File: src/rtl/scpu_ctrl_pkg.sv
// Shared constants for the SCPU multi-cycle control path: opcode values,
// ALU operation classes, sequencer state encodings and a counter-width helper.
package scpu_ctrl_pkg;

  localparam logic [6:0] OP_R      = 7'b0110011;
  localparam logic [6:0] OP_LUI    = 7'b0110111;
  localparam logic [6:0] OP_AUIPC  = 7'b0010111;
  localparam logic [6:0] OP_LOAD   = 7'b0000011;
  localparam logic [6:0] OP_IMM    = 7'b0010011;
  localparam logic [6:0] OP_STORE  = 7'b0100011;
  localparam logic [6:0] OP_BRANCH = 7'b1100011;

  localparam logic [2:0] ALUOP_ADD   = 3'b000;
  localparam logic [2:0] ALUOP_BR    = 3'b001;
  localparam logic [2:0] ALUOP_R     = 3'b010;
  localparam logic [2:0] ALUOP_IMM   = 3'b011;
  localparam logic [2:0] ALUOP_LUI   = 3'b100;
  localparam logic [2:0] ALUOP_AUIPC = 3'b101;

  localparam logic [2:0] ST_IDLE   = 3'd0;
  localparam logic [2:0] ST_FETCH  = 3'd1;
  localparam logic [2:0] ST_DECODE = 3'd2;
  localparam logic [2:0] ST_EXEC   = 3'd3;
  localparam logic [2:0] ST_MEM    = 3'd4;
  localparam logic [2:0] ST_WB     = 3'd5;
  localparam logic [2:0] ST_ERR    = 3'd6;

  // Wait-counter width able to hold 0..n, never narrower than one bit.
  function automatic int unsigned cnt_width(input int unsigned n);
    int unsigned w;
    w = $clog2(n + 1);
    return (w < 1) ? 1 : w;
  endfunction

endpackage

File: src/rtl/ctrl_class_dec.sv
// Opcode class decoder: maps the latched opcode to ALU controls and
// instruction-class flags. Unknown opcodes give aluop 000, alu_src 0, is_valid 0.
module ctrl_class_dec
  import scpu_ctrl_pkg::*;
(
  input  logic [6:0] opc,
  output logic [2:0] aluop,
  output logic       alu_src,
  output logic       is_load,
  output logic       is_store,
  output logic       is_branch,
  output logic       is_valid
);

  // Pure table lookup on the opcode.
  always_comb begin
    aluop     = ALUOP_ADD;
    alu_src   = 1'b0;
    is_load   = 1'b0;
    is_store  = 1'b0;
    is_branch = 1'b0;
    is_valid  = 1'b1;
    case (opc)
      OP_R:      aluop = ALUOP_R;
      OP_LUI:    begin aluop = ALUOP_LUI;   alu_src = 1'b1; end
      OP_AUIPC:  begin aluop = ALUOP_AUIPC; alu_src = 1'b1; end
      OP_LOAD:   begin aluop = ALUOP_ADD;   alu_src = 1'b1; is_load  = 1'b1; end
      OP_IMM:    begin aluop = ALUOP_IMM;   alu_src = 1'b1; end
      OP_STORE:  begin aluop = ALUOP_ADD;   alu_src = 1'b1; is_store = 1'b1; end
      OP_BRANCH: begin aluop = ALUOP_BR;    is_branch = 1'b1; end
      default:   is_valid = 1'b0;
    endcase
  end

endmodule

File: src/rtl/multicycle_ctrl_fsm.sv
// Multi-cycle FETCH/DECODE/EXEC/MEM/WB sequencer for the SCPU core with
// ready-based memory handshakes and a per-request wait timeout.
// Build option: define ILLEGAL_OP_TRAP_EN to trap unknown opcodes into ERR
// (sticky illegal_op); otherwise unknown opcodes retire as NOPs.
//
// state  | meaning
// IDLE   | after reset, outputs quiet, moves to FETCH next edge
// FETCH  | imem_req held until imem_ready; ir_write on the accepting cycle
// DECODE | opcode captured into opc_q
// EXEC   | ALU cycle; branches and NOPs retire here
// MEM    | dmem_req held until dmem_ready; stores retire here
// WB     | register writeback and retire
// ERR    | timeout or trapped opcode; left only through rst
module multicycle_ctrl_fsm
  import scpu_ctrl_pkg::*;
#(
  parameter int unsigned MEM_TIMEOUT = 15
) (
  input  logic       clk,
  input  logic       rst,
  input  logic [6:0] opcode,
  output logic       imem_req,
  input  logic       imem_ready,
  output logic       dmem_req,
  output logic       dmem_we,
  input  logic       dmem_ready,
  output logic       ir_write,
  output logic       pc_write,
  output logic       branch,
  output logic [2:0] aluop,
  output logic       alu_src,
  output logic       mem2reg,
  output logic       reg_write,
  output logic       retire,
  output logic       mem_err,
  output logic       illegal_op
);

  localparam int unsigned CNT_W = cnt_width(MEM_TIMEOUT);

  logic [2:0]       state, state_nxt;
  logic [6:0]       opc_q;
  logic [CNT_W-1:0] wait_cnt;
  logic             mem_err_q;
  logic             req_wait, tmo_hit;
  logic [2:0]       dec_aluop;
  logic             dec_alu_src, is_load, is_store, is_branch, is_valid;

  ctrl_class_dec u_dec (
    .opc      (opc_q),
    .aluop    (dec_aluop),
    .alu_src  (dec_alu_src),
    .is_load  (is_load),
    .is_store (is_store),
    .is_branch(is_branch),
    .is_valid (is_valid)
  );

  // A request cycle without ready; the last allowed one is number MEM_TIMEOUT.
  assign req_wait = ((state == ST_FETCH) && !imem_ready) || ((state == ST_MEM) && !dmem_ready);
  assign tmo_hit  = (MEM_TIMEOUT != 0) && (32'(wait_cnt) == MEM_TIMEOUT - 1);

  // Next-state selection.
  always_comb begin
    state_nxt = state;
    case (state)
      ST_IDLE:   state_nxt = ST_FETCH;
      ST_FETCH:  if (imem_ready) state_nxt = ST_DECODE;
                 else if (tmo_hit) state_nxt = ST_ERR;
      ST_DECODE: state_nxt = ST_EXEC;
      ST_EXEC: begin
        if (!is_valid) begin
`ifdef ILLEGAL_OP_TRAP_EN
          state_nxt = ST_ERR;
`else
          state_nxt = ST_FETCH;
`endif
        end
        else if (is_load || is_store) state_nxt = ST_MEM;
        else if (is_branch)           state_nxt = ST_FETCH;
        else                          state_nxt = ST_WB;
      end
      ST_MEM:    if (dmem_ready) state_nxt = is_load ? ST_WB : ST_FETCH;
                 else if (tmo_hit) state_nxt = ST_ERR;
      ST_WB:     state_nxt = ST_FETCH;
      ST_ERR:    state_nxt = ST_ERR;
      default:   state_nxt = ST_IDLE;
    endcase
  end

  // State, opcode latch, wait counter and sticky timeout flag.
  always_ff @(posedge clk or posedge rst) begin
    if (rst) begin
      state     <= ST_IDLE;
      opc_q     <= '0;
      wait_cnt  <= '0;
      mem_err_q <= 1'b0;
    end
    else begin
      state <= state_nxt;
      if (state == ST_DECODE) opc_q <= opcode;
      // Any state change clears the count, which covers entry to FETCH and MEM.
      if (state_nxt != state) wait_cnt <= '0;
      else if (req_wait)      wait_cnt <= wait_cnt + CNT_W'(1);
      // Leaving FETCH or MEM for ERR can only be a timeout.
      if (((state == ST_FETCH) || (state == ST_MEM)) && (state_nxt == ST_ERR))
        mem_err_q <= 1'b1;
    end
  end

  assign mem_err = mem_err_q;

`ifdef ILLEGAL_OP_TRAP_EN
  logic illegal_q;

  // Sticky trap flag, set on the EXEC-to-ERR transition.
  always_ff @(posedge clk or posedge rst) begin
    if (rst)                                              illegal_q <= 1'b0;
    else if ((state == ST_EXEC) && (state_nxt == ST_ERR)) illegal_q <= 1'b1;
  end

  assign illegal_op = illegal_q;
`else
  assign illegal_op = 1'b0;
`endif

  // Control outputs from state and opc_q; handshake qualifiers use the ready inputs.
  always_comb begin
    imem_req  = 1'b0;
    ir_write  = 1'b0;
    dmem_req  = 1'b0;
    dmem_we   = 1'b0;
    pc_write  = 1'b0;
    branch    = 1'b0;
    aluop     = 3'b000;
    alu_src   = 1'b0;
    mem2reg   = 1'b0;
    reg_write = 1'b0;
    retire    = 1'b0;
    case (state)
      ST_FETCH: begin
        imem_req = 1'b1;
        ir_write = imem_ready;
      end
      ST_EXEC: begin
        aluop   = dec_aluop;
        alu_src = dec_alu_src;
        if (is_branch) begin
          branch   = 1'b1;
          pc_write = 1'b1;
          retire   = 1'b1;
        end
`ifndef ILLEGAL_OP_TRAP_EN
        if (!is_valid) begin
          pc_write = 1'b1;
          retire   = 1'b1;
        end
`endif
      end
      ST_MEM: begin
        aluop    = dec_aluop;
        alu_src  = dec_alu_src;
        dmem_req = 1'b1;
        dmem_we  = is_store;
        if (is_store && dmem_ready) begin
          pc_write = 1'b1;
          retire   = 1'b1;
        end
      end
      ST_WB: begin
        aluop     = dec_aluop;
        alu_src   = dec_alu_src;
        reg_write = 1'b1;
        mem2reg   = is_load;
        pc_write  = 1'b1;
        retire    = 1'b1;
      end
      default: ;
    endcase
  end

endmodule

File: config.mk
export PLATFORM = ihp-sg13g2
export DESIGN_NAME = multicycle_ctrl_fsm
export DESIGN_NICKNAME = d
export VERILOG_FILES = /design/src/rtl/scpu_ctrl_pkg.sv /design/src/rtl/ctrl_class_dec.sv /design/src/rtl/multicycle_ctrl_fsm.sv
export SDC_FILE = /design/constraint.sdc
export NUM_CORES = 1
export LEC_CHECK = 0
export BUFFER_PORTS_ARGS = -buffer_cell sg13g2_buf_4
export CORE_MARGIN = 20
export CORE_UTILIZATION = 35
export CTS_CLUSTER_SIZE = 8
export DETAILED_ROUTE_END_ITERATION = 12
export GPL_TIMING_DRIVEN = 0
export SLEW_MARGIN = 20
export SYNTH_ARGS = -nofsm -noshare
export SYNTH_HDL_FRONTEND = slang
export SYNTH_SLANG_ARGS = --single-unit
File: constraint.sdc
create_clock -name clk -period 1.59 [get_ports clk]
set_clock_uncertainty 0.1 [all_clocks]
set_input_delay 0.2385 -clock clk [delete_from_list [all_inputs] [get_ports clk]]
set_output_delay 0.2385 -clock clk [all_outputs]
set_load 0.005 [all_outputs]
Word-level counts from Yosys, hierarchy flattened
Index checks and enable logic that the tools add are counted.
Word-level totals
  bits of input ports: 11
  register bits: 15
  logic and storage cells: 65
  output and inout port bits: 15
Operators by class
  muxes and demuxes: 29
  $add $sub $neg: 1
  reductions and logical operators: 15
  eq/ne operators: 16
Operators with widths (number)
  two-way mux 3 bit: 8
  == test 7 x 6 -> 1 bit (second input constant): 3
  case mux 3 bit (6 select lines): 1
  two-way mux 1 bit: 16
  case mux 3 bit (5 select lines): 1
  == test 7 x 5 -> 1 bit (second input constant): 2
  == test 3 bit (second input constant): 4
  two-way mux 4 bit: 2
  == test 7 x 2 -> 1 bit (second input constant): 1
  == test 7 bit (second input constant): 1
  OR reduction 7 bit: 1
  == test 3 x 2 -> 1 bit (second input constant): 2
  OR reduction 5 bit: 1
  adder 4 x 1 -> 4 bit (second input constant): 1
  == test 4 bit (second input constant): 1
  logical AND 1 bit: 4
  == test 3 x 1 -> 1 bit (second input constant): 1
  logical NOT 3 bit: 1
  logical OR 1 bit: 3
  != test 3 bit: 1
  case mux 1 bit (3 select lines): 1
  OR reduction 3 bit: 1
  logical NOT 1 bit: 2
  nonzero test 2 bit: 1
  OR reduction 2 bit: 1

Logic depth before layout (Yosys ltp)
Gate-level depths: netlist (run 1).
  word-level depth: 8
  depth in mapped cells: 7
  depth with buffers taken out: 5

Hierarchy
A second synthesis (run 1) with hierarchy kept.
Unflattened totals
  cell total of the unflattened synthesis: 112
  area, all modules: 1778.1 um^2
By module, submodules not included
  multicycle_ctrl_fsm: cells an instance 93, area an instance 1589.4 um^2, instances 1, sequential area each 734.8 um^2
  ctrl_class_dec: cells an instance 19, area an instance 188.7 um^2, instances 1, sequential area each 0.0 um^2

Least setup slack after synthesis (run 1)
OpenSTA, ideal clock, no wires.
  path kind: register to output
  start: register opc_q[3]
  end: output port retire
  required time: 1.251 ns
  slack: 0.396 ns
  stages on the path, launching flop included: 6
  arrival: 0.855 ns
  path buffers: 1
  cells stage by stage: dfrbpq_1 nand3b_1 nor4_2 and3_1 a21o_1 buf_1
Between the ends
  longest elaborated chain between the ends: 5
  elaborated cells between the ends (all ways): 16
  those cells by class: eq/ne (7); mux (7); reduce/logical (2)
Ends and longest elaborated chain
  start: declaration: line multicycle_ctrl_fsm.sv:42  | logic [6:0] opc_q;
  start signal: assignment: line multicycle_ctrl_fsm.sv:101  | if (state == ST_DECODE) opc_q <= opcode;
  == test 7 x 6 -> 1 bit (tied with other cells): line ctrl_class_dec.sv:23  | case (opc)
  OR reduction 7 bit (no line) / two-way mux 1 bit (equally long branches)
  two-way mux 1 bit (tied with other cells): line ctrl_class_dec.sv:23
  two-way mux 1 bit, on equally long branches
  case mux 1 bit (3 select lines) *
  end: declaration: line multicycle_ctrl_fsm.sv:34  | output logic retire,
Every way passes the cells marked *; elsewhere a longest branch is shown, timed or not.

Worst setup path in the final report (run 1)
  start: register opc_q[3]
  end: output port retire
Between the ends
  longest elaborated chain between the ends: 5
  elaborated cells between the ends (all ways): 16
  those cells by class: eq/ne (7); mux (7); reduce/logical (2)
Ends and longest elaborated chain
  == test 7 x 6 -> 1 bit (tied with other cells): line ctrl_class_dec.sv:23
  OR reduction 7 bit (no line) / two-way mux 1 bit (equally long branches)
  two-way mux 1 bit (tied with other cells): line ctrl_class_dec.sv:23
  two-way mux 1 bit, on equally long branches: line multicycle_ctrl_fsm.sv:154, multicycle_ctrl_fsm.sv:165
  case mux 1 bit (3 select lines) *: line multicycle_ctrl_fsm.sv:140  | case (state)
Marks and branches as above.

==> results of run 1 <==
[critical path, stage by stage, from the launching register on]
cell and delay (ns):
dfrbpq_1 0.18, nand3b_1 0.14, nor4_2 0.17, and3_1 0.17
a21o_1 0.13, buf_1 0.07, buf_4 0.08
[timing repair]
item	4_1_cts	5_1_grt
pin swaps	1	3
setup endpoints to repair	7	8
resized for setup	3	5
endpoints found under the hold margin	0	0
setup buffers	1	3
[power breakdown]
part / switching (W) / total [W] / internal [W]
clock network: 0.0000848 / 0.000149 / 0.0000639
registers: 0.0000746 / 0.000778 / 0.000703
logic: 0.000244 / 0.000548 / 0.000304
total: 0.000403 / 0.00148 / 0.00107
[sequential cells by signal, summed over array words and instances, names as in the netlist]
register  count
opc_q         7
state         3
wait_cnt      4
mem_err       1
[stage by stage]
stage | power, W | cell area [sq um] | hold WS [ns] | utilization [%] | setup slack [ns]
finish | 0.00148 | 2190 | 0.110 | 49.3 | 0.117
global route | 0.00157 | 2190 | 0.105 | 49.3 | -0.00407
CTS | 0.00146 | 2150 | 0.105 | 48.4 | 0.00231
detailed placement | 0.00130 | 2080 | 0.181 | 46.9 | 0.104
global placement | 0.00128 | 2050 | 0.180 | 46.1 | 0.163
floorplan | 0.00112 | 1700 | 0.173 | - | 0.396
[logic make-up (layout without fill, tap and decap cells)]
logic type	Yosys count	in the layout	synth area share, %
compound gates	21	21	13.7
xor+xnor	3	3	2.56
flops	15	15	43.3
other cells	1	1	0.427
buf+inv	13	52	5.98
simple gates	51	51	27.6
mux	6	6	6.52
[cell usage in the layout (no fill, tap or decap)]
cell       n
buf_4     28
dfrbpq_1  15
nor2_1    13
inv_1      8
buf_1      8
buf_2      7
nand2_1    6
o21ai_1    6
nand2b_1   6
and2_1     6
mux2_1     5
a221oi_1   5
a21oi_1    5
nor2b_1    4
a21o_1     4
nand3b_1   3
or2_1      2
and3_1     2
nand3_1    2
xor2_1     2
inv_2      1
nor3_2     1
mux2_2     1
nor3_1     1
nor4_2     1
nor2b_2    1
nand2_2    1
a21oi_2    1
or2_2      1
nor4_1     1
xnor2_1    1
tielo      1
[per-layer routing]
metal / part of all wire (%) / up-vias / global-route usage [%]
Metal1: - / 460 / -
Metal2: 51 / 383 / 9.87
Metal3: 47 / 19 / 7.36
Metal4: 2.0 / 0 / 0
Metal5: 0 / - / 0
[area by class of cell]
cell class	instances	area, sq um
inverter	8	45.4
tie	1	7.26
sequential	15	735
buffer	5	58.1
clock inverter	1	5.44
timing repair buffer	33	425
fill	268	2250
clock buffer	5	45.4
multi-input combinational	81	867
[how the worst max path moves through the flow]
stage	from	endpoint	slack (ns)
floorplan	opc_q[3]$_DFFE_PP0P_	retire	0.40
global placement	opc_q[3]$_DFFE_PP0P_	retire	0.16
detailed placement	state[0]$_DFF_PP0_	aluop[1]	0.10
CTS	opc_q[3]$_DFFE_PP0P_	retire	0.002
global route	opc_q[0]$_DFFE_PP0P_	retire	-0.004
finish	opc_q[3]$_DFFE_PP0P_	retire	0.12
==> flow_summary.ini, run 1 <==
[yosys]
yosysSeqAreaShare_pct = 43.3
synth_top_area_share_pct = 43.3
yosysMostFrequentCell = dfrbpq_1
syn_inst = 110
synth_area_leaders = dfrbpq_1 43%, nor2_1 5.6%, mux2_1 5.3%
ys_warn_count = 1
syn_area_per_cell_sq_um = 15.4
yosysTopAreaCell = dfrbpq_1
synthesis.area_sq_um = 1700
ys.flop_type = dfrbpq_1
yosys-top-cells-count = 15 x dfrbpq_1, 13 x nor2_1, 8 x inv_1
syn_nets = 121
ys_ff_latch = 15
ys_types = 27

[cts]
htree_levels = 2
clk_latency_ns = 0.19
clockBufferDepth = 2
cts_tree = done
path_clk_slew_ns = 0.04
cts_hold_buf = 0
cts_root_buf = buf_2
cts_made_buffers = 5
clkSinkCount = 15

[global_routing]
grt_pass1_vias = 897
grt_pass1_wl_um = 5480
overflow = 0
grt_util_all_layers_pct = 4.24
grt_max_degree = 9
antenna_found_initial = 0

[sta]
tightest_slew_ns = 0.324
hold_viol_final = 0
setup_violations = 0
fin_crit_sh_pct = 92.6
max_clock_freq_mhz = 679
fin_crit_ns = 1.47
drv_slew = 0
fin_setup_tns_ns = 0
drv_fanout = 0
slew_headroom_pct = 87.1

[layout]
drive_above_1_share_pct = 28.9
n_antenna_cell = 0
final_cells = 149
area_delta_synth_final_pct = 28.8
layout.nets = 161

[routing]
metal3_length_um = 1610
drtIter0Drc = 46
wl_per_cell_um = 22.8
metal4_length_um = 67
drt-metal2-wl_um = 1720
drt-vias-per-instance = 5.79
antenna_left = 0
firstDrtPassIters = 4
drt_wl_total_um = 3400
drc = 0
vias = 862

[floorplan]
tap_cells = 0
fp-row-count = 17
die_h_um = 110
die_area_sq_um = 12000
die_w_um = 110
coreArea_sq_um = 4440
ios = 26
start_util_pct = 38.2

[critical_path]
cp.arrival_ns = 1.13
end_kind = output port
r2r_end = wait_cnt[0]$_DFFE_PP0P_
reg2reg_depth = 7
critical_path_required_ns = 1.25
worstSetupPathType = reg -> out
worstReg2RegStart = state[0]$_DFF_PP0_
crit_fanout = 3
worst-r2r-setup-slack_ns = 0.29
cp-start-kind = flip-flop

[run]
drv_cap = 0

[placement]
place_inst = 139
dp_hpwl_um = 2710
io_buffers = 24
gp_congestion = 0.502

[hold_path]
whs_path_depth = 3
holdCritStartpoint = opcode[4]
hold_end = opc_q[4]$_DFFE_PP0P_
min_path_type = in -> reg

[status]
status = complete, no violations

[power_and_ir_drop]
leakagePower_nw = 153
power_density_nw_per_um2 = 674
ir_worst_vdd_v = 0.00403
Note: power is estimated with default switching activity, not from simulation.
==> inputs of run 2 (changes only) <==
--- a/config.mk
+++ b/config.mk
@@ -14,4 +14,5 @@
 export SLEW_MARGIN = 20
 export SYNTH_ARGS = -nofsm -noshare
 export SYNTH_HDL_FRONTEND = slang
+export SYNTH_HIERARCHICAL = 1
 export SYNTH_SLANG_ARGS = --single-unit
==> constraint.sdc (replaced) <==
create_clock -name clk -period 1.59 [get_ports clk]
set_clock_uncertainty 0.1 [all_clocks]
set_input_delay 0.159 -clock clk [delete_from_list [all_inputs] [get_ports clk]]
set_output_delay 0.159 -clock clk [all_outputs]
set_load 0.005 [all_outputs]
==> run 2 against run 1 <==
Worst hold slack lost 0.047 ns; power shrank 51%; synthesized cell count grew 1.8%; sequential power decreased by 36%; critical endpoint unchanged; largest cell class unchanged.
==> flow_summary.ini, run 2 <==
[critical_path]
cp.arrival_ns = 1.21
crit_buf_inv = 3
worstSetupPathType = reg -> out
crit_family = buffers and inverters
worst-r2r-setup-slack_ns = 0.22
reg2reg_depth = 7
critical_path_required_ns = 1.33
cp_cell_sequence = buf_1, nand4_1, nor2_1, o21ai_1, o21ai_1, buf_1, buf_4
worstReg2RegStart = opc_q[3]$_DFFE_PP0P_
r2r_end = wait_cnt[0]$_DFFE_PP0P_
cp-start-kind = flip-flop
slowest_delay_ns = 0.19
end_kind = output port
crit_fanout = 8
critPathSlowestCell = dfrbpq_1

[sta]
slew_headroom_pct = 87.2
max_clock_freq_mhz = 681
finalWorstSetupSlack_ns = 0.122
hold_viol_final = 0
tightest_slew_ns = 0.321
fin_setup_tns_ns = 0
drv_fanout = 0
fin_crit_sh_pct = 92.3
setup_violations = 0
fin_crit_ns = 1.47
drv_slew = 0
grt_setup_unrepaired = false

[floorplan]
ios = 26
die_area_sq_um = 12400
tap_cells = 0
start_util_pct = 36.8
fp-row-count = 18
coreArea_sq_um = 4830
die_h_um = 111
die_w_um = 111

[cts]
cts_root_buf = buf_4
clockBufferDepth = 2
cts_hold_buf = 0
htree_levels = 2
cts_tree = done
cts_made_buffers = 5
path_clk_slew_ns = 0.04
clk_latency_ns = 0.19
clkSinkCount = 15

[yosys]
ys.flop_type = dfrbpq_1
syn_inst = 112
ys_warn_count = 4
yosysSeqAreaShare_pct = 41.3
synthesis.area_sq_um = 1780
yosysMostFrequentCell = dfrbpq_1
synth_top_area_share_pct = 41.3
ys_ff_latch = 15
synth_area_leaders = dfrbpq_1 41%, mux2_1 7.1%, nor2_1 4.1%
syn_nets = 123
yosysTopAreaCell = dfrbpq_1
yosys-top-cells-count = 15 x dfrbpq_1, 10 x nor2_1, 9 x inv_1
syn_area_per_cell_sq_um = 15.9
ys_types = 32

[routing]
drt-vias-per-instance = 6.00
vias = 888
firstDrtPassIters = 4
drtIter0Drc = 48
wl_per_cell_um = 23.6
antenna_left = 0
drt_wl_total_um = 3490
drc = 0

[global_routing]
grt_max_degree = 9
grt_pass1_vias = 858
grt_pass1_wl_um = 5310
antenna_found_initial = 0
overflow = 0
grt_util_all_layers_pct = 4.06

[placement]
gp_congestion = 0.499
pre_cts_ws_ns = 0.249
dp_hpwl_um = 2800
place_inst = 141
io_buffers = 24

[power_and_ir_drop]
leakagePower_nw = 176
power_w = 0.000726
power_density_nw_per_um2 = 321
ir_worst_vdd_v = 0.00227

[run]
drv_cap = 0

[layout]
regMostFlops = opc_q
register_area_sq_um = 735
fillers = 290
reg_top3 = opc_q: 7 flops, wait_cnt: 4 flops, state: 3 flops
layout.nets = 160
multi_input_area_sq_um = 894
n_antenna_cell = 0
layout_commonest_cell = buf_4
final_cells = 148
area_delta_synth_final_pct = 27.3
drive_above_1_share_pct = 29.1
largest_register_ffs = 7
mostFrequentLayoutCells = 30 x buf_4, 15 x dfrbpq_1, 10 x nor2_1, 10 x inv_1, 8 x buf_1

[hold_path]
hold_end = opc_q[4]$_DFFE_PP0P_
min_path_type = in -> reg
whs_path_depth = 2
holdCritStartpoint = opcode[4]

[status]
status = complete, no violations
run 2: cell types whose count changed in the layout (fill, tap and decap cells not counted), moves of 3 or more:
cell / before / now
nor3_1: 1 / 5
a21o_1: 4 / 1
nor2b_1: 4 / 0
nor2_1: 13 / 10
nand4_1: 0 / 3
a221oi_1: 5 / 2
buf_2: 7 / 0
run 2: through the flow:
| step | hold WS [ns] | area (sq um) | util [%] |
|---|---|---|---|
| after floorplan | 0.167 | 1780 | - |
| after global placement | 0.173 | 2130 | 44.0 |
| after detailed placement | 0.176 | 2160 | 44.7 |
| after CTS | 0.0594 | 2240 | 46.4 |
| after global routing | 0.0477 | 2260 | 46.8 |
| final | 0.0624 | 2260 | 46.8 |
run 2: power by group:
group	total, W	switching [W]	internal [W]
Clock	0.000207	0.0000900	0.000117
Sequential	0.000495	0	0.000495
Combinational	0.0000243	0.0000103	0.0000140
run 2: layout make-up:
type                            instances  area share (%)
Sequential cell                        15            32.5
Inverter                               10            2.64
Tie cell                                1           0.321
Clock inverter                          1           0.240
Timing Repair Buffer                   30            17.3
Clock buffer                            5            3.21
Multi-Input combinational cell         81            39.5
Buffer                                  5            4.33
run 2: cell families (layout without fill, tap and decap cells):
logic type,after synthesis,in the layout,synth area share (%)
buffers and inverters,15,51,8.88
xor gates and xnor gates,3,3,2.45
muxes,7,7,7.14
AOI/OAI and AO/OA,16,16,9.29
DFF,15,15,41.3
and+or+nand+nor,55,55,30.5
other,1,1,0.408
run 2: worst register-to-register path, stage delays in order (launching register included):
cell and delay [ns]:
dfrbpq_1 0.18, nand3b_1 0.10, buf_4 0.11, nor4_1 0.28
or2_1 0.16, nand4_1 0.17, nand3b_1 0.09, o21ai_1 0.06
run 2: per-layer routing:
metal	vias to the layer above	wire, um	track usage (%)
Metal1	470	-	-
Metal2	405	1900	10.3
Metal3	13	1550	6.43
Metal4	0	43	0
Metal5	-	0	0
run 2: what timing repair did:
| item | CTS | global route |
|---|---|---|
| resized for setup | 0 | 2 |
| setup buffers | 0 | 1 |
| setup endpoints to repair | 0 | 6 |
run 2: worst max-delay path by stage:
stage / cells after the start / end / slack [ns] / start
after global routing: 9 / retire / 0.008 / opc_q[3]$_DFFE_PP0P_
after CTS: 7 / retire / 0.05 / opc_q[3]$_DFFE_PP0P_
after detailed placement: 7 / wait_cnt[0]$_DFFE_PP0P_ / 0.25 / opc_q[3]$_DFFE_PP0P_
after floorplan: 7 / wait_cnt[0]$_DFFE_PP0P_ / 0.45 / opc_q[3]$_DFFE_PP0P_
after global placement: 7 / wait_cnt[0]$_DFFE_PP0P_ / 0.26 / opc_q[3]$_DFFE_PP0P_
final: 7 / retire / 0.12 / opc_q[6]$_DFFE_PP0P_
==> inputs of run 3 (changes only) <==
==> constraint.sdc (replaced) <==
create_clock -name clk -period 1.25 [get_ports clk]
set_clock_uncertainty 0.1 [all_clocks]
set_input_delay 0.125 -clock clk [delete_from_list [all_inputs] [get_ports clk]]
set_output_delay 0.125 -clock clk [all_outputs]
set_load 0.005 [all_outputs]
==> run 3 against run 2 <==
The run now ends with setup timing unresolved; core utilization increased by 6.3 points; worst setup slack got worse by 0.25 ns; sequential power up 27%; cell count increased by 14%; via count up 7.5%; largest cell class unchanged.
==> flow_summary.ini, run 3 (synthesis results as in run 2) <==
[layout]
regMostFlops = opc_q
drive_above_1_share_pct = 39.3
n_antenna_cell = 0
reg_top3 = opc_q: 7 flops, wait_cnt: 4 flops, state: 3 flops
layout_commonest_cell = buf_4
largest_register_ffs = 7
layout.nets = 180
area_delta_synth_final_pct = 44.6
final_cells = 168
mostFrequentLayoutCells = 30 x buf_4, 20 x buf_1, 12 x dfrbpq_1, 8 x nor2_1
fin_area_sq_um = 2570

[routing]
drtIter0Drc = 52
wl_per_cell_um = 23.0
vias = 955
firstDrtPassIters = 4
drc = 0
antenna_left = 0
drt-vias-per-instance = 5.68
drt_wl_total_um = 3870

[sta]
finalWorstSetupSlack_ns = -0.129
setup_violations = 10
tightest_slew_ns = 0.316
grt_setup_unrepaired = true
hold_viol_final = 0
drv_fanout = 0
fin_crit_sh_pct = 110
drv_slew = 0
slew_headroom_pct = 87.4
fin_crit_ns = 1.38
max_clock_freq_mhz = 725

[cts]
htree_levels = 2
cts_root_buf = buf_4
path_clk_slew_ns = 0.04
cts_tree = done
clockBufferDepth = 2
cts_made_buffers = 5
clkSinkCount = 15
cts_hold_buf = 0
clk_latency_ns = 0.19

[critical_path]
crit_top_cell = buf_4
crit_start = opc_q[1]$_DFFE_PP0P_
cp-start-kind = flip-flop
r2r_end = mem_err$_DFFE_PP0P_
cp.arrival_ns = 1.15
end_kind = output port
worst-r2r-setup-slack_ns = -0.08
cp_cell_sequence = nand3b_1, buf_4, buf_8, nor4_2, a21oi_1, o21ai_1, buf_1, buf_4
critical_path_required_ns = 1.02
critPathSlowestCell = dfrbpq_1
crit_fanout = 3
worstReg2RegStart = opc_q[1]$_DFFE_PP0P_
worstSetupPathType = reg -> out
reg2reg_depth = 10
slowest_delay_ns = 0.19

[global_routing]
grt_pass1_vias = 908
grt_util_all_layers_pct = 4.35
grt_max_degree = 9
grt_pass1_wl_um = 5720
antenna_found_initial = 0
overflow = 0

[placement]
place_inst = 141
dp_hpwl_um = 2800
io_buffers = 24
gp_congestion = 0.499
placedInstanceArea_sq_um = 2160

[power_and_ir_drop]
power_density_nw_per_um2 = 361
ir_worst_vdd_v = 0.00388
leakagePower_nw = 162

[run]
drv_cap = 0

[hold_path]
whs_path_depth = 2
hold_end = opc_q[5]$_DFFE_PP0P_
min_path_type = in -> reg
holdCritStartpoint = opcode[5]

[floorplan]
start_util_pct = 36.8
coreArea_sq_um = 4830
die_h_um = 111
fp-row-count = 18
die_area_sq_um = 12400
ios = 26
die_w_um = 111
tap_cells = 0

[status]
failed_checks = setup timing
status = finished with violations
## run 3: area by class of cell
| type | instances | area, sq um |
|---|---|---|
| fillers | 274 | 2260 |
| multi-input cells | 81 | 954 |
| flip-flops and latches | 15 | 740 |
| repair buffers | 50 | 622 |
| plain buffers | 5 | 99.8 |
| clock buffers | 5 | 72.6 |
| inverters | 10 | 68.9 |
| tie cells | 1 | 7.26 |
| clock inverters | 1 | 5.44 |
## run 3: how the worst max path moves through the flow
stage	slack (ns)	endpoint
final	-0.13	pc_write
after global routing	-0.24	pc_write
after CTS	-0.11	retire
after detailed placement	-0.09	wait_cnt[0]$_DFFE_PP0P_
after global placement	-0.08	wait_cnt[0]$_DFFE_PP0P_
after floorplan	0.11	wait_cnt[0]$_DFFE_PP0P_
## run 3: metrics by stage
| stage | setup slack [ns] | hold slack, ns | power, W | util (%) | TNS, ns |
|---|---|---|---|---|---|
| floorplan | 0.106 | 0.154 | 0.000645 | - | 0 |
| global placement | -0.0837 | 0.173 | 0.000665 | 44.0 | -0.168 |
| detailed placement | -0.0905 | 0.176 | 0.000667 | 44.7 | -0.545 |
| CTS | -0.107 | 0.0254 | 0.000928 | 50.2 | -0.450 |
| global route | -0.244 | 0.0144 | 0.000959 | 53.2 | -1.74 |
| finish | -0.129 | 0.0260 | 0.000928 | 53.2 | -0.579 |
## run 3: report_power, final
part	internal [W]	switching (W)	total, W
Sequential	0.000630	0	0.000630
Clock	0.000149	0.000119	0.000267
Combinational	0.0000178	0.0000129	0.0000308
Total	0.000797	0.000131	0.000928
## run 3: repair_timing
item / 4_1_cts / 5_1_grt
resized for setup: 19 / 13
setup endpoints to repair: 25 / 17
pin swaps: 5 / 11
setup buffers: 15 / 10
## run 3: routing by layer
metal	vias up	global-route usage (%)	share of wire [%]	wire [um]
Metal2	432	11.6	56	2190
Metal5	-	0	0	0
Metal4	0	0	2.0	78
Metal1	507	-	-	-
Metal3	16	6.51	41	1610
## run 3: critical path, delay by kind of cell, from the launching register on
kind	cells	cell delay, ns
AO/OA/AOI/OAI	2	0.22
AND/OR/NAND/NOR	2	0.21
flip-flops	1	0.19
buffers and inverters	4	0.36
